===== src/rtl/alu_seq_core.sv =====
// alu_seq_core: datapath ALU with internal Z/N/C/V status flags.
// Single-cycle ops register their result one edge after start; MUL/MLS run
// an iterative shift-add multiplier for WIDTH cycles and then return
// {result_hi, result}. The FSM state is kept in the named signal state_q.
//
// Handshake: start is only accepted while busy==0 (including the cycle in
// which done is high); every accepted start yields exactly one 1-cycle done
// pulse, and result/result_hi hold their values until the next done.
module alu_seq_core #(
  parameter int  WIDTH = 16,
  localparam int CNTW  = $clog2(WIDTH) + 1
) (
  input  logic             clk,
  input  logic             rst_n,
  input  logic             start,
  input  logic [3:0]       op,
  input  logic [WIDTH-1:0] a,
  input  logic [WIDTH-1:0] b,
  input  logic             flags_we,
  input  logic [3:0]       flags_wdata,
  output logic             busy,
  output logic             done,
  output logic [WIDTH-1:0] result,
  output logic [WIDTH-1:0] result_hi,
  output logic [3:0]       flags
);

  localparam logic [3:0] OP_ADD = 4'h0;
  localparam logic [3:0] OP_ADC = 4'h1;
  localparam logic [3:0] OP_SUB = 4'h2;
  localparam logic [3:0] OP_SBC = 4'h3;
  localparam logic [3:0] OP_AND = 4'h4;
  localparam logic [3:0] OP_OR  = 4'h5;
  localparam logic [3:0] OP_XOR = 4'h6;
  localparam logic [3:0] OP_INV = 4'h7;
  localparam logic [3:0] OP_TWC = 4'h8;
  localparam logic [3:0] OP_INC = 4'h9;
  localparam logic [3:0] OP_DEC = 4'hA;
  localparam logic [3:0] OP_LSR = 4'hB;
  localparam logic [3:0] OP_ASR = 4'hC;
  localparam logic [3:0] OP_MOV = 4'hD;
  localparam logic [3:0] OP_MUL = 4'hE;
  localparam logic [3:0] OP_MLS = 4'hF;

  localparam logic [WIDTH:0] ONE_EXT = {{WIDTH{1'b0}}, 1'b1};

  typedef enum logic {IDLE, MULT} state_t;

  state_t               state_q, state_d;
  logic [CNTW-1:0]      cnt_q;
  logic [2*WIDTH-1:0]   acc_q;
  logic [WIDTH-1:0]     mcand_q;
  logic                 sign_q;
  logic [WIDTH-1:0]     result_q, result_hi_q;
  logic [3:0]           flags_q;
  logic                 done_q;

  logic                 take_single, load_mul, finish_mul;

  // single-cycle datapath
  logic [WIDTH:0]       a_ext, b_ext, nb_ext, cin_ext;
  logic [WIDTH:0]       alu_sum;
  logic [WIDTH-1:0]     ov_x, ov_y, alu_res;
  logic                 is_arith, is_shift, alu_c, alu_v;
  logic [3:0]           alu_flags;

  // multiplier datapath
  logic [WIDTH:0]       hi_sum;
  logic [2*WIDTH-1:0]   acc_next, prod_final;
  logic [3:0]           mul_flags;
  logic [WIDTH-1:0]     a_mag, b_mag;
  logic                 is_mul_op;

  assign a_ext   = {1'b0, a};
  assign b_ext   = {1'b0, b};
  assign nb_ext  = {1'b0, ~b};
  assign cin_ext = {{WIDTH{1'b0}}, flags_q[2]};

  // ALU result in WIDTH+1 bits plus the operand pair used for overflow detection
  always_comb begin
    alu_sum  = '0;
    ov_x     = '0;
    ov_y     = '0;
    is_arith = 1'b0;
    is_shift = 1'b0;
    case (op)
      OP_ADD: begin alu_sum = a_ext + b_ext;            ov_x = a; ov_y = b;  is_arith = 1'b1; end
      OP_ADC: begin alu_sum = a_ext + b_ext + cin_ext;  ov_x = a; ov_y = b;  is_arith = 1'b1; end
      OP_SUB: begin alu_sum = a_ext + nb_ext + ONE_EXT; ov_x = a; ov_y = ~b; is_arith = 1'b1; end
      OP_SBC: begin alu_sum = a_ext + nb_ext + cin_ext; ov_x = a; ov_y = ~b; is_arith = 1'b1; end
      OP_AND: alu_sum = {1'b0, a & b};
      OP_OR:  alu_sum = {1'b0, a | b};
      OP_XOR: alu_sum = {1'b0, a ^ b};
      OP_INV: alu_sum = {1'b0, ~b};
      OP_TWC: begin alu_sum = nb_ext + ONE_EXT; ov_x = '0; ov_y = ~b; is_arith = 1'b1; end
      OP_INC: begin alu_sum = b_ext + ONE_EXT;  ov_x = b;  ov_y = '0; is_arith = 1'b1; end
      // DEC is a true WIDTH+1-bit subtraction: bit WIDTH is set only when b wraps from 0
      OP_DEC: begin alu_sum = b_ext - ONE_EXT;  ov_x = b;  ov_y = '1; is_arith = 1'b1; end
      OP_LSR: begin alu_sum = {2'b00, b[WIDTH-1:1]};         is_shift = 1'b1; end
      OP_ASR: begin alu_sum = {1'b0, b[WIDTH-1], b[WIDTH-1:1]}; is_shift = 1'b1; end
      OP_MOV: alu_sum = b_ext;
      default: alu_sum = '0;
    endcase
  end

  assign alu_res   = alu_sum[WIDTH-1:0];
  assign alu_v     = is_arith & (ov_x[WIDTH-1] == ov_y[WIDTH-1]) & (alu_res[WIDTH-1] != ov_x[WIDTH-1]);
  assign alu_c     = is_arith ? alu_sum[WIDTH] : (is_shift ? b[0] : flags_q[2]);
  assign alu_flags = (op == OP_MOV) ? flags_q : {alu_v, alu_c, alu_res[WIDTH-1], (alu_res == '0)};

  // operand magnitudes for the signed multiply
  assign is_mul_op = (op == OP_MUL) || (op == OP_MLS);
  assign a_mag     = (op == OP_MLS && a[WIDTH-1]) ? ({WIDTH{1'b0}} - a) : a;
  assign b_mag     = (op == OP_MLS && b[WIDTH-1]) ? ({WIDTH{1'b0}} - b) : b;

  // one shift-add step: conditionally add multiplicand to the high half, then shift right
  always_comb begin
    hi_sum     = {1'b0, acc_q[2*WIDTH-1:WIDTH]} + (acc_q[0] ? {1'b0, mcand_q} : '0);
    acc_next   = {hi_sum, acc_q[WIDTH-1:1]};
    prod_final = sign_q ? ({(2*WIDTH){1'b0}} - acc_next) : acc_next;
    mul_flags  = {1'b0, flags_q[2], prod_final[2*WIDTH-1], (prod_final == '0)};
  end

  // next-state and control strobes
  always_comb begin
    state_d     = state_q;
    take_single = 1'b0;
    load_mul    = 1'b0;
    finish_mul  = 1'b0;
    case (state_q)
      IDLE: begin
        if (start) begin
          if (is_mul_op) begin
            load_mul = 1'b1;
            state_d  = MULT;
          end else begin
            take_single = 1'b1;
          end
        end
      end
      MULT: begin
        if (cnt_q == CNTW'(1)) begin
          finish_mul = 1'b1;
          state_d    = IDLE;
        end
      end
      default: state_d = IDLE;
    endcase
  end

  // state, multiplier and result/flag registers
  always_ff @(posedge clk or negedge rst_n) begin
    if (!rst_n) begin
      state_q     <= IDLE;
      cnt_q       <= '0;
      acc_q       <= '0;
      mcand_q     <= '0;
      sign_q      <= 1'b0;
      result_q    <= '0;
      result_hi_q <= '0;
      flags_q     <= '0;
      done_q      <= 1'b0;
    end else begin
      state_q <= state_d;
      done_q  <= take_single | finish_mul;

      if (load_mul) begin
        mcand_q <= a_mag;
        acc_q   <= {{WIDTH{1'b0}}, b_mag};
        sign_q  <= (op == OP_MLS) & (a[WIDTH-1] ^ b[WIDTH-1]);
        cnt_q   <= CNTW'(WIDTH);
      end else if (state_q == MULT) begin
        acc_q <= acc_next;
        cnt_q <= cnt_q - CNTW'(1);
      end

      if (take_single) begin
        result_q    <= alu_res;
        result_hi_q <= '0;
      end else if (finish_mul) begin
        result_q    <= prod_final[WIDTH-1:0];
        result_hi_q <= prod_final[2*WIDTH-1:WIDTH];
      end

      // an external flag write overrides any simultaneous ALU flag update
      if (flags_we) begin
        flags_q <= flags_wdata;
      end else if (take_single) begin
        flags_q <= alu_flags;
      end else if (finish_mul) begin
        flags_q <= mul_flags;
      end
    end
  end

  assign busy      = (state_q == MULT);
  assign done      = done_q;
  assign result    = result_q;
  assign result_hi = result_hi_q;
  assign flags     = flags_q;

endmodule


===== config.mk =====
export PLATFORM = asap7
export DESIGN_NAME = alu_seq_core
export DESIGN_NICKNAME = d
export VERILOG_FILES = /design/src/rtl/alu_seq_core.sv
export SDC_FILE = /design/constraint.sdc
export NUM_CORES = 1
export LEC_CHECK = 0
export CAP_MARGIN = 20
export CELL_PAD_IN_SITES_DETAIL_PLACEMENT = 1
export CELL_PAD_IN_SITES_GLOBAL_PLACEMENT = 1
export CORE_MARGIN = 2
export CORE_UTILIZATION = 45
export CORNER = TC
export DETAILED_ROUTE_END_ITERATION = 16
export DONT_BUFFER_PORTS = 1
export GPL_ROUTABILITY_DRIVEN = 1
export GPL_TIMING_DRIVEN = 0
export HOLD_SLACK_MARGIN = 12.0
export PLACE_DENSITY = 0.71
export REMOVE_ABC_BUFFERS = 1
export SYNTH_ARGS = -nofsm -noshare
export SYNTH_HDL_FRONTEND = slang
export SYNTH_SLANG_ARGS = --single-unit

===== constraint.sdc =====
# times in ps, capacitances in fF
create_clock -name clk -period 922 [get_ports clk]
set_input_delay 230.5 -clock clk [delete_from_list [all_inputs] [get_ports clk]]
set_output_delay 230.5 -clock clk [all_outputs]
set_load 1 [all_outputs]

==> results of run 1 <==
-- layer usage --
layer	track usage	wire, um	up-vias	part of all wire
M1	-	-	5912	-
M2	0.229	2140	9484	0.37
M3	0.235	3050	839	0.53
M4	0.0145	439	77	0.076
M5	0.0210	148	2	0.026
M6	0	0	0	0
M7	0	0	-	0
-- cell families after synthesis --
| kind of cell | count (synthesis) | synth area share |
|---|---|---|
| AO/OA/AOI/OAI | 533 | 0.325 |
| XOR/XNOR | 184 | 0.145 |
| adder cells (fa/ha/maj) | 21 | 0.0153 |
| buffers and inverters | 253 | 0.0768 |
| flip-flops | 92 | 0.171 |
| other | 1 | 0.000214 |
| AND/OR/NAND/NOR | 580 | 0.268 |
-- report_power, final --
part	switching [W]	internal (W)	leakage [nW]	total, W
logic	0.000336	0.000364	127	0.000700
registers	0.0000761	0.000188	15.7	0.000264
clock network	0.0000421	0.0000293	2.15	0.0000713
total	0.000454	0.000582	145	0.00104
-- flip-flops by register name (all words and copies together), names as in the netlist --
register and flops:
acc_q 32, busy 1, cnt_q 5, done 1, flags 4, mcand_q 16
result 16, result_hi 16, sign_q 1
-- worst max path at each step --
stage	start	end	slack, ps
2_1_floorplan	op[2]	flags[0]	19
3_3_place_gp	op[2]	flags[0]	-100
3_5_place_dp	op[2]	flags[0]	-104
4_1_cts	op[2]	flags[0]	43
5_1_grt	op[2]	flags[0]	21
6_report	op[2]	flags[0]	26
-- area by class of cell --
class / count / area [um2] / share of cell area
timing repair buffer: 7 / 1.37 / 0.00666
multi-input combinational: 1318 / 154 / 0.748
sequential: 92 / 34.9 / 0.169
tap: 156 / 4.55 / 0.0221
clock buffer: 12 / 1.37 / 0.00666
inverter: 119 / 5.37 / 0.0261
tie: 92 / 4.02 / 0.0195
clock inverter: 4 / 0.379 / 0.00184
-- layout by cell type, fill, tap and decap left out, types with 21 or more instances in the layout --
| master | instances |
|---|---|
| AND3x1 | 64 |
| OR2x2 | 51 |
| OA211x2 | 53 |
| OR4x1 | 31 |
| XNOR2x2 | 136 |
| OAI21x1 | 52 |
| AOI21x1 | 28 |
| NOR2x1 | 42 |
| XOR2x2 | 44 |
| AO221x1 | 44 |
| OA21x2 | 82 |
| AND2x2 | 97 |
| OR3x1 | 105 |
| AO32x1 | 21 |
| DFFASRHQNx1 | 92 |
| AO21x1 | 132 |
| OA31x2 | 24 |
| TIEHIx1 | 92 |
| AND4x1 | 50 |
| NAND2x1 | 84 |
| INVx1 | 115 |
-- worst max-delay path, delay by kind of cell --
kind | cells | cell delay [ps]
adder cells (fa/ha/maj) | 1 | 63
AO/OA/AOI/OAI | 6 | 172
AND/OR/NAND/NOR | 6 | 304
buffers and inverters | 2 | 120
XOR/XNOR | 1 | 35
-- timing repair --
action	CTS	global route
resized for setup	1	0
setup endpoints to repair	1	0
setup buffers	0	0
-- through the flow --
step | total power (W) | cells | TNS (ps)
2_1_floorplan | 0.000874 | 1621 | 0
3_3_place_gp | 0.000951 | 1777 | -157
3_5_place_dp | 0.000969 | 1784 | -165
4_1_cts | 0.00104 | 1800 | 0
5_1_grt | 0.00108 | 1800 | 0
6_report | 0.00104 | 1800 | 0
==> out/metrics.cfg, run 1 <==
[status]
status = complete, no violations

[die]
rows = 78
die_w_um = 25.3
die_area_um2 = 641
core_region_area_um2 = 447
io_pins = 82
start_util = 0.458
die-height_um = 25.3

[cells_and_area]
synthToLayoutAreaGrowth_pct = 0.641
drive_gt1_frac = 0.347
fin_util = 0.461
final_nets = 1688
nFillCells = 2936
n_antenna_cell = 0
final_cell_area_um2 = 206

[clock_network]
htreeDepth = 3
cts_tree = built
clockBufferDepth = 2
clkTransAtPathRegs_ps = 28
clock_latency_ps = 68
clock-root-buffer = BUFx4
postCtsHoldBufs = 0
numCtsBuffers = 9
cts.sinks = 92

[min_path]
hold_end = result_hi[10]
min_path_cells = 1
hp-class = reg -> reg
min-delay-start = result_hi[10]

[critical_path]
max_stage_delay_ps = 115
cp-start-kind = input pin
r2r_cells = 6
r2r-start = busy
crit_path_frequent_cell = OA22x2
critical_path_arrival_ps = 945
worst_setup_path_end_kind = register
crit_type = in -> reg
reg2reg_setup_slack_ps = 274
path_max_fanout = 34
worstPathCellList = INVx1 -> AND4x2 -> INVx1 -> FAx1 -> OR4x1 -> AND5x1 -> OA22x2 -> AND4x1 -> OA22x2 -> AND4x1 -> OA22x2 -> XNOR2x2 -> AO221x1 -> AOI221x1 -> AND5x1 -> OA31x2
r2r_end = result[5]
slowest_stage = AND4x2
cp.required_ps = 971

[synth]
synth.most_common_cell = XNOR2x2
synth_area_leaders = DFFASRHQNx1 (17%), XNOR2x2 (11%), AO21x1 (5.6%), OR3x1 (4.5%), BUFx2 (4.4%)
ys_seq_area_frac = 0.171
ys_ff_latch = 92
yosys.area.top_type = DFFASRHQNx1
yosysWarnings = 1
async_reset_ff_frac = 1.00
postSynthCellCount = 1664
synth_cell_types = 51
avgSynthCellArea_um2 = 0.123
synth_common_cells = XNOR2x2 (136), AO21x1 (132), BUFx2 (123)
synth_top_area_share = 0.171
synthFlopType = DFFASRHQNx1
synth_area_um2 = 205

[sta]
report.final.slew_viol_count = 0
clock-skew-final_ps = 6.63
tightest_slew_ps = 276
grt_setup_unrepaired = no
relSlewSlack = 0.138
hold_slack_ps = 56.2
hold_violations = 0
setup_violations = 0
fin_crit_sh = 0.972
layout_min_cycle_time_ps = 896
fmax_ghz = 1.12
layout_setup_ws_ps = 25.8

[detailed_routing]
totalWireLength_um = 5780
drc = 0
num_vias = 16300
drtIter0Drc = 385
viasPerCell = 9.06
drtPass1Iterations = 4
wire_per_inst_um = 3.21
ant_nets = 0

[pwr]
cellLeakagePower_nw = 145
p_per_area_nw_per_um2 = 5030
ir_drop_mv = 2.75

[global_route]
grt_pass1_wl_um = 8590
grt_usage = 0.104
gr-total-overflow = 0
grt_max_degree = 93
grt_pass1_vias = 14700

[flow_run]
drv_cap = 0

[placed_design]
port_buffers = 0
hpwl_um = 4520
place_ws_ps = -104
postPlaceCellArea_um2 = 204
place.gp.congestion = 0.609

(Power assumes the default switching activity.)
==> run 2, diff against run 1 <==
--- a/config.mk
+++ b/config.mk
@@ -6,8 +6,6 @@
 export NUM_CORES = 1
 export LEC_CHECK = 0
 export CAP_MARGIN = 20
-export CELL_PAD_IN_SITES_DETAIL_PLACEMENT = 1
-export CELL_PAD_IN_SITES_GLOBAL_PLACEMENT = 1
 export CORE_MARGIN = 2
 export CORE_UTILIZATION = 45
 export CORNER = TC
@@ -16,7 +14,7 @@
 export GPL_ROUTABILITY_DRIVEN = 1
 export GPL_TIMING_DRIVEN = 0
 export HOLD_SLACK_MARGIN = 12.0
-export PLACE_DENSITY = 0.71
+export PLACE_DENSITY = 0.59
 export REMOVE_ABC_BUFFERS = 1
 export SYNTH_ARGS = -nofsm -noshare
 export SYNTH_HDL_FRONTEND = slang
==> run 2 against run 1 <==
Net effect: critical path depth unchanged; final area about the same; die area did not move; critical endpoint unchanged; largest power group unchanged.
==> out/metrics.cfg, run 2 (same netlist as run 1, synthesis figures left out) <==
[critical_path]
cp-endpoint = flags[0]
r2r-start = busy
reg2reg_setup_slack_ps = 277  ; +3 ps
crit_start = op[0]
worstPathCellList = INVx1 -> AND4x2 -> INVx1 -> FAx1 -> OR4x1 -> AND5x1 -> OA22x2 -> AND4x1 -> OA22x2 -> AND4x1 -> OA22x2 -> XNOR2x2 -> AO221x1 -> AOI221x1 -> AND5x1 -> OA31x2
r2r_cells = 6  ; unchanged
slowest_stage = AND4x2
worst_setup_path_end_kind = register
critical_path_arrival_ps = 946  ; about the same
cp_top_family = simple AND/OR/NAND/NOR gates
path_max_fanout = 34  ; unchanged
max_stage_delay_ps = 113  ; -3 ps
cp.required_ps = 972  ; about the same
cp.depth = 16  ; unchanged
cp-start-kind = input pin
r2r_end = result[5]
crit_type = in -> reg
crit_path_frequent_cell = OA22x2
crit_buf_inv = 2  ; unchanged

[sta]
grt_setup_unrepaired = no
fin_crit_sh = 0.972  ; about the same
setup_violations = 0  ; unchanged
hold_violations = 0  ; unchanged
tightest_slew_ps = 273  ; -2.58 ps
clock-skew-final_ps = 5.95  ; -0.681 ps
relSlewSlack = 0.146  ; +0.00806
layout_min_cycle_time_ps = 896  ; +0.0862 ps
report.final.slew_viol_count = 0  ; unchanged
fmax_ghz = 1.12  ; about the same

[global_route]
grt_usage = 0.101  ; -0.00373
grt_max_degree = 93  ; unchanged
grt_pass1_vias = 14000  ; -4.7%
gr-total-overflow = 0  ; unchanged
grt_pass1_wl_um = 8250  ; -4.0%

[cells_and_area]
final_cell_mix = XNOR2x2 (136), AO21x1 (132), INVx1 (115)
fin_util = 0.461  ; about the same
synthToLayoutAreaGrowth_pct = 0.691  ; about the same
regMostFlops = acc_q
layout_commonest_cell = XNOR2x2
final_cell_area_um2 = 206  ; about the same
final_nets = 1688  ; unchanged
n_antenna_cell = 0  ; unchanged
drive_gt1_frac = 0.347  ; unchanged
largest_register_ffs = 32  ; unchanged

[clock_network]
postCtsSetupBuffers = 0  ; unchanged
cts.sinks = 92  ; unchanged
cts_tree = built
numCtsBuffers = 9  ; unchanged
clkTransAtPathRegs_ps = 29  ; about the same
clock_latency_ps = 69  ; about the same
clockBufferDepth = 2  ; unchanged
htreeDepth = 3  ; unchanged
clock-root-buffer = BUFx4
postCtsHoldBufs = 0  ; unchanged

[detailed_routing]
wire_per_inst_um = 3.11  ; -3.0%
ant_nets = 0  ; unchanged
num_vias = 16300  ; -0.13%
viasPerCell = 9.05  ; -0.13%
totalWireLength_um = 5600  ; -3.0%
drtIter0Drc = 444  ; +15%
m3_length_um = 2880  ; -5.7%
wl_m4_um = 445  ; +1.4%
drc = 0  ; unchanged
wirelength_m2_um = 2120  ; -0.94%
drtPass1Iterations = 4  ; unchanged

[die]
die_area_um2 = 641  ; unchanged
core_region_area_um2 = 447  ; unchanged
io_pins = 82  ; unchanged
die_w_um = 25.3  ; unchanged
rows = 78  ; unchanged
start_util = 0.458  ; unchanged
die-height_um = 25.3  ; unchanged

[placed_design]
port_buffers = 0  ; unchanged
hpwl_um = 4340  ; -3.9%
place.gp.congestion = 0.607  ; -0.41%
postPlaceCellArea_um2 = 204  ; unchanged

[pwr]
ir_drop_mv = 3.49  ; +27%
cellLeakagePower_nw = 145  ; +0.13%
p_per_area_nw_per_um2 = 5030  ; -0.12%
power_w = 0.00104  ; about the same

[min_path]
hp-class = reg -> reg

[status]
status = complete, no violations

[flow_run]
drv_cap = 0  ; unchanged

[run 2: worst min path at each step]
stage | cells after the start | end | start
floorplan | 1 | result_hi[10] | result_hi[10]
finish | 1 | result_hi[10] | result_hi[10]
detailed placement | 1 | result_hi[10] | result_hi[10]
global placement | 1 | result_hi[10] | result_hi[10]
CTS | 1 | result_hi[10] | result_hi[10]
global route | 1 | result_hi[10] | result_hi[10]
[run 2: layer usage]
layer	global-route usage	vias up	share of wire
M1	-	5913	-
M2	0.228	9340	0.38
M3	0.218	951	0.51
M4	0.0162	89	0.079
M5	0.0217	0	0.029
M6	0	0	0
M7	0	-	0
[run 2: cell type report]
| cell class | count | area, um2 |
|---|---|---|
| fill | 2389 | 241 |
| multi-input combinational | 1318 | 154 |
| sequential | 92 | 34.9 |
| inverter | 119 | 5.37 |
| tap | 156 | 4.55 |
| tie | 92 | 4.02 |
| clock buffer | 12 | 1.50 |
| timing repair buffer | 7 | 1.37 |
| clock inverter | 4 | 0.350 |
[run 2: through the flow]
step / setup slack (ps) / std cells / hold WS (ps) / TNS [ps]
6_report: 25.7 / 1800 / 56.5 / 0
3_3_place_gp: -98.8 / 1777 / 57.3 / -154
2_1_floorplan: 19.4 / 1621 / 55.2 / 0
4_1_cts: 48.4 / 1800 / 56.7 / 0
5_1_grt: 26.9 / 1800 / 57.9 / 0
3_5_place_dp: -99.8 / 1784 / 57.8 / -157
[run 2: power by group]
part / total [W] / internal, W / switching (W)
combinational: 0.000696 / 0.000364 / 0.000332
sequential: 0.000265 / 0.000188 / 0.0000763
clock: 0.0000743 / 0.0000325 / 0.0000419
total: 0.00104 / 0.000585 / 0.000450
[run 2: worst register-to-register path, delay by kind of cell (launching register included)]
family                 cells  stage delay [ps]
and+or+nand+nor            2              259
buffers and inverters      2              167
DFF                        1              108
AOI/OAI and AO/OA          2               91
[run 2: what timing repair did]
| action | CTS | global route |
|---|---|---|
| resized for setup | 1 | 0 |
| endpoints found under the hold margin | 0 | 0 |
| setup endpoints to repair | 1 | 0 |
==> run 3, diff against run 2 <==
--- a/config.mk
+++ b/config.mk
@@ -6,7 +6,9 @@
 export NUM_CORES = 1
 export LEC_CHECK = 0
 export CAP_MARGIN = 20
-export CORE_MARGIN = 2
+export CELL_PAD_IN_SITES_DETAIL_PLACEMENT = 0
+export CELL_PAD_IN_SITES_GLOBAL_PLACEMENT = 1
+export CORE_MARGIN = 1.5
 export CORE_UTILIZATION = 45
 export CORNER = TC
 export DETAILED_ROUTE_END_ITERATION = 16
@@ -14,7 +16,7 @@
 export GPL_ROUTABILITY_DRIVEN = 1
 export GPL_TIMING_DRIVEN = 0
 export HOLD_SLACK_MARGIN = 12.0
-export PLACE_DENSITY = 0.59
+export PLACE_DENSITY = 0.71
 export REMOVE_ABC_BUFFERS = 1
 export SYNTH_ARGS = -nofsm -noshare
 export SYNTH_HDL_FRONTEND = slang
==> run 3 against run 2 <==
Net effect: clock power grew 24%; count of clock-buffer cells in the layout up 2; hold slack improved by 0.17 ps; largest cell class unchanged; final area is 0.34% higher; first-iteration DRC count rose by 12%; highest routed layer unchanged.
==> out/metrics.cfg, run 3 (same netlist as run 1, synthesis figures left out) <==
[die]
die_area_um2 = 591  ; -7.7%
core_region_area_um2 = 448  ; +0.25%
start_util = 0.456  ; -0.00116
rows = 78  ; unchanged
die_w_um = 24.3  ; -3.9%
io_pins = 82  ; unchanged
die-height_um = 24.3  ; -3.9%

[clock_network]
clockBufferDepth = 2  ; unchanged
postCtsHoldBufs = 0  ; unchanged
htreeDepth = 3  ; unchanged
numCtsBuffers = 9  ; unchanged
postCtsSetupBuffers = 0  ; unchanged
cts_tree = built
clock_latency_ps = 56  ; -13 ps
cts.sinks = 92  ; unchanged
clock-root-buffer = BUFx8
clkTransAtPathRegs_ps = 18  ; -11 ps

[global_route]
grt_max_degree = 93  ; unchanged
grt_pass1_wl_um = 8190  ; -0.64%
grt_usage = 0.109  ; +0.00873
gr-usage-m4 = 0.0168  ; +0.000603
grt-busiest-layer = M2
use_m3 = 0.239  ; +0.0203
m2_usage = 0.251  ; +0.0229
grt_pass1_vias = 13900  ; -0.63%
gr-total-overflow = 0  ; unchanged

[pwr]
pwr-share-seq = 0.251  ; -0.005
power_w = 0.00105  ; +1.9%
cellLeakagePower_nw = 146  ; +0.76%
ir_drop_mv = 2.60  ; -26%
p_int_w = 0.000604  ; +3.3%
p_per_area_nw_per_um2 = 5100  ; +1.5%
p_sw_w = 0.000451  ; about the same
clockPowerShare = 0.087  ; +0.015
switching_share = 0.427  ; -0.00788
comb_power_share = 0.662  ; -0.011

[sta]
fmax_ghz = 1.10  ; -1.1%
hold_violations = 0  ; unchanged
layout_setup_ws_ps = 15.5  ; -10.3 ps
fin_crit_sh = 0.983  ; +0.0112
report.final.slew_viol_count = 0  ; unchanged
setup_tns_ps = 0  ; unchanged
setup_violations = 0  ; unchanged
tightest_slew_ps = 276  ; +3.11 ps
grt_setup_unrepaired = no
clock-skew-final_ps = 3.78  ; -2.17 ps
layout_min_cycle_time_ps = 907  ; +10.3 ps
relSlewSlack = 0.136  ; -0.00970

[cells_and_area]
synthToLayoutAreaGrowth_pct = 1.03
final_nets = 1688  ; unchanged
n_antenna_cell = 0  ; unchanged
final_cell_mix = XNOR2x2 (136), AO21x1 (132), INVx1 (115)
largest_register_ffs = 32  ; unchanged
layout_commonest_cell = XNOR2x2
drive_gt1_frac = 0.347  ; unchanged
final_cell_area_um2 = 207  ; +0.34%
regMostFlops = acc_q

[placed_design]
place_ws_ps = -98.1  ; +1.67 ps
port_buffers = 0  ; unchanged
place.gp.congestion = 0.598  ; -1.5%
postPlaceCellArea_um2 = 204  ; unchanged
hpwl_um = 4290  ; -1.2%

[detailed_routing]
ant_nets = 0  ; unchanged
viasPerCell = 8.98  ; -0.79%
drc = 0  ; unchanged
totalWireLength_um = 5580  ; -0.46%
drtPass1Iterations = 4  ; unchanged
wire_per_inst_um = 3.10  ; -0.46%
drtIter0Drc = 498  ; +12%
num_vias = 16200  ; -0.79%

[status]
status = complete, no violations

[min_path]
min-delay-start = result_hi[10]
hold_end = result_hi[10]
min_path_cells = 1  ; unchanged
hp-class = reg -> reg

[critical_path]
path_max_fanout = 34  ; unchanged
r2r_end = result[5]
r2r-start = busy
critical_path_arrival_ps = 943  ; -3 ps
cp.required_ps = 959  ; -14 ps
r2r_cells = 7  ; +1
worst_setup_path_end_kind = register
crit_type = in -> reg
reg2reg_setup_slack_ps = 263  ; -14 ps
cp-start-kind = input pin

[flow_run]
drv_cap = 0  ; unchanged

[run 3: changes by cell type in the layout (fill, tap and decap cells not counted), sizes merged]
| cell | change |
|---|---|
| INV | -2 |
| BUF | +2 |
[run 3: per-layer routing]
| metal | part of all wire | routed length [um] |
|---|---|---|
| M2 | 0.38 | 2100 |
| M3 | 0.52 | 2910 |
| M4 | 0.080 | 445 |
| M5 | 0.023 | 126 |
| M6 | 0 | 0 |
| M7 | 0 | 0 |
[run 3: worst max-delay path by stage]
stage	start	end	slack, ps	cells past startpoint
global placement	op[2]	flags[0]	-96	16
detailed placement	op[2]	flags[0]	-98	16
global route	op[2]	flags[0]	10	16
CTS	op[2]	flags[0]	37	16
finish	op[2]	flags[0]	15	16
floorplan	op[2]	flags[0]	19	16
[run 3: repair_timing]
action,in CTS,in global routing
endpoints found under the setup margin,1,0
hold endpoints to repair,0,0
resized for setup,1,0
[run 3: through the flow]
step / utilization / hold WS [ps] / instances
6_report: 0.461 / 56.7 / 1800
5_1_grt: 0.461 / 58.3 / 1800
4_1_cts: 0.461 / 57.1 / 1800
3_5_place_dp: 0.455 / 57.5 / 1784
3_3_place_gp: 0.452 / 57.0 / 1777
2_1_floorplan: - / 55.2 / 1621
[run 3: cell type report]
type                       count  area, um2
fill                        2389        241
multi-input combinational   1318        154
sequential                    92       34.9
inverter                     119       5.37
tap                          156       4.55
tie                           92       4.02
clock buffer                  14       2.38
timing repair buffer           7       1.37
clock inverter                 2      0.175
[run 3: critical path, stage by stage]
cell	delay, ps
INVx1	51
AND4x2	116
INVx1	67
FAx1	65
OR4x1	32
AND5x1	41
OA22x2	29
AND4x1	32
OA22x2	29
AND4x1	32
OA22x2	23
XNOR2x2	35
AO221x1	31
AOI221x1	32
AND5x1	53
OA31x2	31
[run 3: power by group through the flow]
stage	logic (W)	registers, W	clock network, W
after CTS	0.000698	0.000265	0.0000932
after global routing	0.000730	0.000270	0.0000962
after global placement	0.000673	0.000279	0
after detailed placement	0.000698	0.000267	0
final	0.000698	0.000265	0.0000918
after floorplan	0.000608	0.000266	0
